`config.mk`:
```
export PLATFORM = ihp-sg13g2
export DESIGN_NAME = dh_decrypt
export DESIGN_NICKNAME = d
export VERILOG_FILES = /design/src/rtl/dh_pkg.sv /design/src/rtl/dh_modmul_serial.sv /design/src/rtl/dh_decrypt.sv
export SDC_FILE = /design/constraint.sdc
export NUM_CORES = 1
export LEC_CHECK = 0
export ABC_CLOCK_PERIOD_IN_PS = 11820
export BUFFER_PORTS_ARGS = -buffer_cell sg13g2_buf_4
export CORE_AREA = 30 30 491 494
export DETAILED_ROUTE_END_ITERATION = 8
export DIE_AREA = 0 0 521 524
export HOLD_SLACK_MARGIN = 0.03
export PLACE_DENSITY = 0.48
export REMOVE_ABC_BUFFERS = 1
export SLEW_MARGIN = 20
export SYNTH_ARGS = -nofsm -noshare
export SYNTH_HDL_FRONTEND = slang
export SYNTH_SLANG_ARGS = --single-unit
```
`constraint.sdc`:
```
create_clock -name clk -period 11.82 [get_ports clk]
set_clock_uncertainty 0.15 [all_clocks]
set_input_delay 2.364 -clock clk [delete_from_list [all_inputs] [get_ports clk]]
set_output_delay 2.364 -clock clk [all_outputs]
set_load 0.01 [all_outputs]
```
`src/rtl/dh_pkg.sv`:
```
// Shared definitions for the DH decryption block: FSM states, default width,
// and the fixed accept-to-result latency used by benches.
package dh_pkg;

    localparam int unsigned DH_W = 32;

    typedef enum logic [2:0] {
        IDLE    = 3'd0,
        EXP_KEY = 3'd1,
        EXP_INV = 3'd2,
        MUL_MSG = 3'd3,
        DONE    = 3'd4
    } dh_state_e;

    // Cycles from accept edge to out_valid for a job that runs to completion.
    function automatic int unsigned lat(input int unsigned w);
        return (4 * w + 1) * (w + 1) + 1;
    endfunction

endpackage

```
`src/rtl/dh_modmul_serial.sv`:
```
// Serial interleaved modular multiplier: y = a*b mod p, one bit of b per cycle,
// MSB first. Requires a, b < p and p < 2^(W-1). done pulses exactly W+1 cycles
// after the start cycle; y holds the result until the next start.
module dh_modmul_serial #(
    parameter int unsigned W = 32
) (
    input  logic         clk,
    input  logic         rst,
    input  logic         start,
    input  logic [W-1:0] a,
    input  logic [W-1:0] b,
    input  logic [W-1:0] p,
    output logic         done,
    output logic [W-1:0] y
);

    localparam int unsigned IW = W + 2;
    localparam int unsigned CW = $clog2(W + 1);

    logic [IW-1:0] acc_q, acc_d;
    logic [W-1:0]  a_q, a_d;
    logic [W-1:0]  b_q, b_d;
    logic [W-1:0]  p_q, p_d;
    logic [CW-1:0] cnt_q, cnt_d;
    logic          busy_q, busy_d;
    logic          done_q, done_d;

    logic [IW-1:0] pw;
    logic [IW-1:0] sum;
    logic [IW-1:0] red1;
    logic [IW-1:0] red2;

    // One Horner step: double, add a if the current b bit is set, then reduce twice.
    always_comb begin
        pw   = IW'(p_q);
        sum  = (acc_q << 1) + (b_q[W-1] ? IW'(a_q) : IW'(0));
        red1 = (sum >= pw) ? (sum - pw) : sum;
        red2 = (red1 >= pw) ? (red1 - pw) : red1;
    end

    // Next-state: load on start, otherwise iterate while busy.
    always_comb begin
        acc_d  = acc_q;
        a_d    = a_q;
        b_d    = b_q;
        p_d    = p_q;
        cnt_d  = cnt_q;
        busy_d = busy_q;
        done_d = 1'b0;
        if (start) begin
            acc_d  = '0;
            a_d    = a;
            b_d    = b;
            p_d    = p;
            cnt_d  = CW'(W);
            busy_d = 1'b1;
        end else if (busy_q) begin
            acc_d = red2;
            b_d   = b_q << 1;
            cnt_d = cnt_q - CW'(1);
            if (cnt_q == CW'(1)) begin
                busy_d = 1'b0;
                done_d = 1'b1;
            end
        end
    end

    // State register with synchronous reset.
    always_ff @(posedge clk) begin
        if (rst) begin
            acc_q  <= '0;
            a_q    <= '0;
            b_q    <= '0;
            p_q    <= '0;
            cnt_q  <= '0;
            busy_q <= 1'b0;
            done_q <= 1'b0;
        end else begin
            acc_q  <= acc_d;
            a_q    <= a_d;
            b_q    <= b_d;
            p_q    <= p_d;
            cnt_q  <= cnt_d;
            busy_q <= busy_d;
            done_q <= done_d;
        end
    end

    assign done = done_q;
    assign y    = W'(acc_q);

endmodule

```
`src/rtl/dh_decrypt.sv`:
```
// DH receiver: K = r_peer^x mod p, K^-1 = K^(p-2) mod p, m = c*K^-1 mod p.
// One time-shared serial multiplier; every multiply is chained back to back so
// the accept-to-result latency is fixed at (4W+1)(W+1)+1 cycles.
// Optional macro DH_KEY_OUT_EN adds output port key carrying the derived K.
module dh_decrypt
    import dh_pkg::*;
#(
    parameter int unsigned W = DH_W
) (
    input  logic         clk,
    input  logic         rst,
    input  logic         in_valid,
    output logic         in_ready,
    input  logic [W-1:0] p,
    input  logic [W-1:0] x,
    input  logic [W-1:0] r_peer,
    input  logic [W-1:0] c,
    output logic         out_valid,
    input  logic         out_ready,
    output logic [W-1:0] m,
    output logic         err
`ifdef DH_KEY_OUT_EN
    ,
    output logic [W-1:0] key
`endif
);

    localparam int unsigned BW = (W > 1) ? $clog2(W) : 1;

    dh_state_e     state_q, state_d;
    logic [W-1:0]  p_q, p_d;
    logic [W-1:0]  x_q, x_d;
    logic [W-1:0]  r_q, r_d;
    logic [W-1:0]  c_q, c_d;
    logic [W-1:0]  acc_q, acc_d;
    logic [W-1:0]  k_q, k_d;
    logic [BW-1:0] bit_q, bit_d;
    logic          sq_q, sq_d;
    logic          first_q, first_d;
    logic          in_ready_q, in_ready_d;
    logic          out_valid_q, out_valid_d;
    logic [W-1:0]  m_q, m_d;
    logic          err_q, err_d;
`ifdef DH_KEY_OUT_EN
    logic [W-1:0]  key_q, key_d;
`endif

    logic          mm_start;
    logic [W-1:0]  mm_a;
    logic [W-1:0]  mm_b;
    logic          mm_done;
    logic [W-1:0]  mm_y;

    logic          rng_bad;
    logic          in_exp_inv;
    logic [W-1:0]  exp_e;
    logic [W-1:0]  exp_base;
    logic [W-1:0]  acc_upd;
    logic          go_done;
    logic [W-1:0]  done_m;
    logic          done_err;

    dh_modmul_serial #(
        .W (W)
    ) u_mul (
        .clk   (clk),
        .rst   (rst),
        .start (mm_start),
        .a     (mm_a),
        .b     (mm_b),
        .p     (p_q),
        .done  (mm_done),
        .y     (mm_y)
    );

    // Operand range check on the captured job.
    always_comb begin
        rng_bad = (p_q < W'(3)) | p_q[W-1] | (r_q >= p_q) | (c_q >= p_q);
    end

    // Next-state, multiplier sequencing and output updates.
    always_comb begin
        state_d     = state_q;
        p_d         = p_q;
        x_d         = x_q;
        r_d         = r_q;
        c_d         = c_q;
        acc_d       = acc_q;
        k_d         = k_q;
        bit_d       = bit_q;
        sq_d        = sq_q;
        first_d     = first_q;
        in_ready_d  = in_ready_q;
        out_valid_d = out_valid_q;
        m_d         = m_q;
        err_d       = err_q;
        mm_start    = 1'b0;
        mm_a        = '0;
        mm_b        = '0;
        go_done     = 1'b0;
        done_m      = '0;
        done_err    = 1'b0;

        in_exp_inv = (state_q == EXP_INV);
        exp_e      = in_exp_inv ? (p_q - W'(2)) : x_q;
        exp_base   = in_exp_inv ? k_q : r_q;
        acc_upd    = exp_e[bit_q] ? mm_y : acc_q;

        case (state_q)
            IDLE: begin
                if (in_valid && in_ready_q) begin
                    p_d        = p;
                    x_d        = x;
                    r_d        = r_peer;
                    c_d        = c;
                    acc_d      = W'(1);
                    bit_d      = BW'(W - 1);
                    sq_d       = 1'b1;
                    first_d    = 1'b1;
                    in_ready_d = 1'b0;
                    state_d    = EXP_KEY;
                end
            end
            EXP_KEY, EXP_INV: begin
                if (first_q) begin
                    // First cycle after accept: kick off the first square unless the job is bad.
                    first_d = 1'b0;
                    if (!rng_bad) begin
                        mm_start = 1'b1;
                        mm_a     = acc_q;
                        mm_b     = acc_q;
                    end
                end else if (rng_bad && (state_q == EXP_KEY)) begin
                    go_done  = 1'b1;
                    done_err = 1'b1;
                end else if (mm_done) begin
                    if (sq_q) begin
                        // Square finished: always follow with the multiply by base.
                        acc_d    = mm_y;
                        mm_start = 1'b1;
                        mm_a     = exp_base;
                        mm_b     = mm_y;
                        sq_d     = 1'b0;
                    end else if (bit_q != BW'(0)) begin
                        acc_d    = acc_upd;
                        bit_d    = bit_q - BW'(1);
                        mm_start = 1'b1;
                        mm_a     = acc_upd;
                        mm_b     = acc_upd;
                        sq_d     = 1'b1;
                    end else if (state_q == EXP_KEY) begin
                        if (acc_upd == '0) begin
                            go_done  = 1'b1;
                            done_err = 1'b1;
                        end else begin
                            // Hand straight over to the inversion with no idle cycle.
                            k_d      = acc_upd;
                            acc_d    = W'(1);
                            bit_d    = BW'(W - 1);
                            sq_d     = 1'b1;
                            mm_start = 1'b1;
                            mm_a     = W'(1);
                            mm_b     = W'(1);
                            state_d  = EXP_INV;
                        end
                    end else begin
                        acc_d    = acc_upd;
                        mm_start = 1'b1;
                        mm_a     = c_q;
                        mm_b     = acc_upd;
                        state_d  = MUL_MSG;
                    end
                end
            end
            MUL_MSG: begin
                if (mm_done) begin
                    go_done = 1'b1;
                    done_m  = mm_y;
                end
            end
            DONE: begin
                if (out_valid_q && out_ready) begin
                    out_valid_d = 1'b0;
                    in_ready_d  = 1'b1;
                    state_d     = IDLE;
                end
            end
            default: begin
                state_d = IDLE;
            end
        endcase

        if (go_done) begin
            state_d     = DONE;
            out_valid_d = 1'b1;
            m_d         = done_m;
            err_d       = done_err;
            k_d         = '0;
        end
    end

`ifdef DH_KEY_OUT_EN
    // Key output follows the result; zero on any error.
    always_comb begin
        key_d = key_q;
        if (go_done) begin
            key_d = done_err ? '0 : k_q;
        end
    end
`endif

    // State and output registers with synchronous reset.
    always_ff @(posedge clk) begin
        if (rst) begin
            state_q     <= IDLE;
            p_q         <= '0;
            x_q         <= '0;
            r_q         <= '0;
            c_q         <= '0;
            acc_q       <= '0;
            k_q         <= '0;
            bit_q       <= '0;
            sq_q        <= 1'b0;
            first_q     <= 1'b0;
            in_ready_q  <= 1'b1;
            out_valid_q <= 1'b0;
            m_q         <= '0;
            err_q       <= 1'b0;
`ifdef DH_KEY_OUT_EN
            key_q       <= '0;
`endif
        end else begin
            state_q     <= state_d;
            p_q         <= p_d;
            x_q         <= x_d;
            r_q         <= r_d;
            c_q         <= c_d;
            acc_q       <= acc_d;
            k_q         <= k_d;
            bit_q       <= bit_d;
            sq_q        <= sq_d;
            first_q     <= first_d;
            in_ready_q  <= in_ready_d;
            out_valid_q <= out_valid_d;
            m_q         <= m_d;
            err_q       <= err_d;
`ifdef DH_KEY_OUT_EN
            key_q       <= key_d;
`endif
        end
    end

    assign in_ready  = in_ready_q;
    assign out_valid = out_valid_q;
    assign m         = m_q;
    assign err       = err_q;
`ifdef DH_KEY_OUT_EN
    assign key       = key_q;
`endif

endmodule
```
==> flow_summary.toml, run 1 <==
[clocking]
cts.clk_slew.worst_paths_ns = 0.03
ctsResizeCount = 0
cts_root_buffer = "buf_16"
numCtsBuffers = 56
cts_sinks = 374
clockBufferDepth = 3
ctsHtreeMaxLevel = 3
clock_latency_ns = 0.30
cts_tree = "done"
hold_buffers = 0
cts_setup_buffers = 0

[pwr]
finalPower_mw = 4.32
p_per_area_mw_per_mm2 = 73.7
max-vdd-ir-drop_v = 0.00195
p_leak_nw = 9800

[outcome]
status = "completed"

[floorplanning]
well_tap_count = 0
coreArea_mm2 = 0.212
ios = 167
die_height_um = 524
die_area_mm2 = 0.273
initial_core_util_pct = 24.8
chipWidth_um = 521
core.rowCount = 122

[timing]
tightest_slew_ns = 0.952
finalCritPeriodShare_pct = 66.3
drv_fanout = 0
clock.fmax_ghz = 0.128
report.final.slew_viol_count = 0
rsz0062_at_grt = "false"
slew_headroom_pct = 62.0
setup_viol = 0
post-route-min-period_ns = 7.84
finalHoldViolCount = 0
finalSetupTns_ns = 0
setup_slack_ns = 3.98

[synth]
ys_types = 40
seq_area_frac_synth_pct = 34.8
yosysWarnings = 1
synth.cells.most_frequent = "540 x nand2_1, 421 x a21oi_1, 378 x nor2_1"
ys_seq_elements = 374
synth.area.mux_share_pct = 5.15
synth_compound_area_share_pct = 20.2
synth.area.top_cells = "dfrbpq_1 35%, nand2_1 7.4%, a21oi_1 7.2%"
syn_area_mm2 = 0.0527
synth.avg_cell_area_um2 = 13.4
synth-xor-area-share_pct = 5.59
synth.most_common_cell = "nand2_1"
synth-simple-area-share_pct = 23.9
ys.flop_type = "dfrbpq_1"
synth_top_area_share_pct = 34.8
synth_top_area_cell = "dfrbpq_1"
synthCells = 3933
synth_comb_area_leader = "simple AND/OR/NAND/NOR gates"

[setup_path]
cp_max_fo = 8
start_kind = "flop"
critical_path_required_ns = 11.84
path_buf_inv = 6
slowest_delay_ns = 0.40
cp-end-kind = "flop"
path_class = "reg2reg"
cp_top_family = "compound AO/OA/AOI/OAI gates"
critPathArrivalTime_ns = 7.87
cp_slowest_cell = "nand4_1"
crit_path_frequent_cell = "buf_1"

[global_routing]
antenna_found_initial = 0
grt_pass1_vias = 28100
grt_overflow_total = 0
grt.total_usage_pct = 6.28
grt_pass1_wl_mm = 202
grt_start_max_net_pins = 9

[finish]
drive_above_1_share_pct = 5.99
nFillCells = 14700
fin_util_pct = 27.6
antenna_cells = 0
syn_to_final_growth_pct = 11.3
nets = 4554

[route]
drc = 0
dr_total_vias = 27400
viasPerCell = 6.20
antenna_left = 0
first_pass_iters = 5
drt_iter0_drc = 1485
wirelength_mm = 135
wl_per_cell_um = 30.6

[placement]
numPortBuffers = 166
gp_congestion = 0.509
hpwlAfterDp_mm = 112
dp_slack_ns = 4.02

[flow_run]
max_cap_violations = 0

[min_path]
hp-class = "reg2reg"
-- power breakdown --
part           switching, mW  internal [mW]
logic                  0.777          0.493
registers             0.0754           1.86
clock network          0.402          0.702
-- path summary, 6_finish.rpt --
path,cells after the start,from,endpoint,slack [ns]
min reg2reg,2,x_q[11],x_q[11],0.15
min,2,x_q[11],x_q[11],0.15
max,36,u_mul.acc_q[0],u_mul.acc_q[9],3.98
max reg2reg,36,u_mul.acc_q[0],u_mul.acc_q[9],3.98
-- sequential cells by signal (all words and copies together) (netlist names), 3 cells and up --
signal,flops
u_mul.cnt_q,6
u_mul.a_q,32
u_mul.acc_q,33
u_mul.p_q,32
m,32
k_q,32
p_q,32
u_mul.b_q,32
x_q,32
r_q,32
bit_q,5
state_q,3
c_q,32
acc_q,32
-- routing by layer --
metal | GRT usage, % | vias up | routed length (um)
Metal2 | 14.8 | 12600 | 67900
Metal5 | 0 | - | 0
Metal4 | 0.211 | 0 | 4210
Metal1 | - | 14300 | -
Metal3 | 10.6 | 520 | 63000
-- logic make-up after synthesis --
kind of cell / Yosys count
simple gates: 1506
mux: 132
flops: 374
other cells: 1
buf+inv: 672
compound gates: 1045
xor+xnor: 203
-- placed cells by master, fill, tap and decap left out, types with 87 or more instances in the layout --
| cell type | n |
|---|---|
| o21ai_1 | 314 |
| tiehi | 374 |
| dfrbpq_1 | 374 |
| a22oi_1 | 115 |
| and2_1 | 101 |
| nand3_1 | 87 |
| xnor2_1 | 146 |
| a221oi_1 | 130 |
| nand2_1 | 540 |
| buf_4 | 166 |
| a21oi_1 | 421 |
| mux2_1 | 116 |
| buf_1 | 341 |
| nor3_1 | 88 |
| nor2_1 | 378 |
| inv_1 | 223 |
-- tightest hold or removal path: stages (launching register included) --
cell and delay [ns]:
dfrbpq_1 0.17, nand2_1 0.04, a21oi_1 0.05
-- cell type report --
cell class / instances / area (um^2) / area share (%)
clock inverter: 1 / 7.26 / 0.0124
inverter: 223 / 1210 / 2.07
tie: 374 / 2710 / 4.63
timing repair buffer: 507 / 4880 / 8.33
multi-input combinational: 2886 / 28900 / 49.3
clock buffer: 57 / 2590 / 4.41
sequential: 374 / 18300 / 31.3
-- metrics by stage --
step                      cell area, um^2  instances  hold WS, ns
after global placement              56000       4364        0.135
after CTS                           58600       4422        0.150
after floorplan                     51100       3857        0.121
final                               58600       4422        0.149
after global routing                58600       4422        0.162
after detailed placement            56000       4364        0.143
(Power assumes the default switching activity.)
==> run 2, diff against run 1 <==
Settings changed: ABC_AREA set to 1, ABC_CLOCK_PERIOD_IN_PS 11820 to 6600, CORE_AREA 30 30 491 494 to 30 30 456 459, DIE_AREA 0 0 521 524 to 0 0 486 489, PLACE_DENSITY 0.48 to 0.5.
Clock period 11.82 ns to 6.6 ns, I/O delays scaled along.
==> run 2 against run 1 <==
  * Register-to-register slack got worse by 3.4 ns
  * Synthesized area fell by 14%
  * First-iteration DRC count fell by 25%
  * Wire length fell by 9.2%
  * Via count fell by 10%
  * Largest cell class unchanged
  * Highest routed layer unchanged
==> flow_summary.toml, run 2 <==
[route]
drc = 0
antenna_left = 0
wl_per_cell_um = 28.0
dr_total_vias = 24600
drt_iter0_drc = 1117
wirelength_mm = 123
viasPerCell = 5.62
first_pass_iters = 5

[clocking]
cts_root_buffer = "buf_16"
clock_latency_ns = 0.29
ctsHtreeMaxLevel = 3
clockBufferDepth = 3
cts_sinks = 374
numCtsBuffers = 56
cts_tree = "done"
cts.clk_slew.worst_paths_ns = 0.03

[setup_path]
rr_startpoint = "u_mul.b_q[31]"
cp-end-kind = "flop"
cp_max_fo = 8
critical_path_required_ns = 6.61
crit_path_frequent_cell = "nand2_2"
cp_slowest_cell = "dfrbpq_2"
slowest_delay_ns = 0.19
rrSetupSlack_ns = 0.57
cp-startpoint = "u_mul.b_q[31]"
critPathArrivalTime_ns = 6.04
start_kind = "flop"
r2r_end = "u_mul.acc_q[26]"
r2r.worst_path.cells = 75
path_class = "reg2reg"

[synth]
seq_area_frac_synth_pct = 40.6
syn_area_mm2 = 0.0451
synth.avg_cell_area_um2 = 12.6
ys_types = 36
synthCells = 3571
synth_compound_area_share_pct = 22.7
synth.most_common_cell = "a21oi_1"
synth-simple-area-share_pct = 23.8
synth.area.top_cells = "dfrbpq_1 41%, a21oi_1 11%, o21ai_1 8.0%"
synth_comb_area_leader = "simple AND/OR/NAND/NOR gates"
synth_top_area_cell = "dfrbpq_1"
ys_seq_elements = 374
ys.flop_type = "dfrbpq_1"
synth.cells.most_frequent = "530 x a21oi_1, 450 x nand2_1, 398 x o21ai_1"
synth_top_area_share_pct = 40.6
synth.area.mux_share_pct = 0.0402
synth-xor-area-share_pct = 2.35
yosysWarnings = 1

[global_routing]
grt_overflow_total = 0
grt.total_usage_pct = 6.58
grt_start_max_net_pins = 9
grt_pass1_vias = 24900
grt_pass1_wl_mm = 180
antenna_found_initial = 0

[min_path]
min_path_cells = 2
hp-class = "reg2reg"
hold_path_startpoint = "x_q[17]"
hold-path-endpoint = "x_q[17]"

[placement]
numPortBuffers = 166
hpwlAfterDp_mm = 104
gp_congestion = 0.510

[floorplanning]
well_tap_count = 0
core.rowCount = 113
ios = 167
die_height_um = 489
chipWidth_um = 486
initial_core_util_pct = 24.8
die_area_mm2 = 0.238
coreArea_mm2 = 0.182

[timing]
rsz0062_at_grt = "true"
setup_viol = 0
clock.fmax_ghz = 0.166
drv_fanout = 0
tightest_slew_ns = 0.516
finalCritPeriodShare_pct = 91.3
slew_headroom_pct = 79.4
finalHoldViolCount = 0
finalSetupTns_ns = 0
report.final.slew_viol_count = 0
post-route-min-period_ns = 6.03

[finish]
drive_above_1_share_pct = 9.14
largest_reg_flops = 33
syn_to_final_growth_pct = 21.2
layout_commonest_cell = "a21oi_1"
layout_common_cells = "523 x a21oi_1, 480 x buf_1, 427 x nand2_1"
nets = 4518
regMostFlops = "u_mul.acc_q"
antenna_cells = 0

[outcome]
status = "completed"

[flow_run]
max_cap_violations = 0
## run 2: cell count changes after synthesis, sizes merged, moves of 84 or more
cell    previous run  this run
o21ai            314       398
xnor2            146        49
a221oi           130        16
a21oi            433       533
buf              449       309
and2             102        10
mux2             116         1
inv              223       400
## run 2: metrics by stage
step	hold slack [ns]	setup slack, ns	area [um^2]	utilization (%)	instances
after floorplan	0.118	-1.95	45300	-	3635
after global placement	0.131	-0.268	51400	28.3	4283
after detailed placement	0.131	-0.238	51400	28.3	4283
after CTS	0.139	0.0130	54100	29.7	4348
after global routing	0.149	-0.115	54700	30.1	4386
final	0.137	0.573	54700	30.1	4386
## run 2: worst max path at each step
stage | to | slack [ns]
final | u_mul.acc_q[26] | 0.57
after global routing | u_mul.acc_q[26] | -0.11
after CTS | u_mul.b_q[31] | 0.01
after detailed placement | u_mul.b_q[31] | -0.24
after global placement | u_mul.b_q[31] | -0.27
after floorplan | u_mul.done | -1.95
## run 2: kinds of logic (layout without fill, tap and decap cells)
kind of cell | count (synthesis) | in the layout
compound gates | 1089 | 1089
xor+xnor | 73 | 73
buf+inv | 709 | 1151
flops | 374 | 374
mux | 1 | 1
other cells | 1 | 374
simple gates | 1324 | 1324
## run 2: final cells by class
type,count,area (um^2)
fill,12600,127000
multi-input combinational,2487,22300
sequential,374,18300
timing repair buffer,693,6580
tie,374,2710
clock buffer,57,2590
inverter,400,2190
clock inverter,1,7.26
## run 2: worst max-delay path: cells and delay by family, from the launching register on
| kind | cells | cell delay, ns |
|---|---|---|
| and+or+nand+nor | 59 | 3.90 |
| AOI/OAI and AO/OA | 8 | 0.83 |
| buffers and inverters | 7 | 0.65 |
| DFF | 1 | 0.19 |
| xor gates and xnor gates | 1 | 0.14 |
## run 2: what timing repair did
item,CTS,global route
setup buffers,7,39
pin swaps,8,50
endpoints found under the setup margin,74,243
resized for setup,3,76
hold buffers,0,0
## run 2: routing by layer
metal   track usage [%]  routed length (um)  up-vias
Metal2             15.1               61200    11000
Metal1                -                   -    13300
Metal3             11.4               58400      373
Metal5                0                   0        -
Metal4           0.0613                3150        0
Power of run 2 is left out: the tool's default activity adds up to more than one toggle a clock period on the data nets, which glitch-free logic cannot reach.
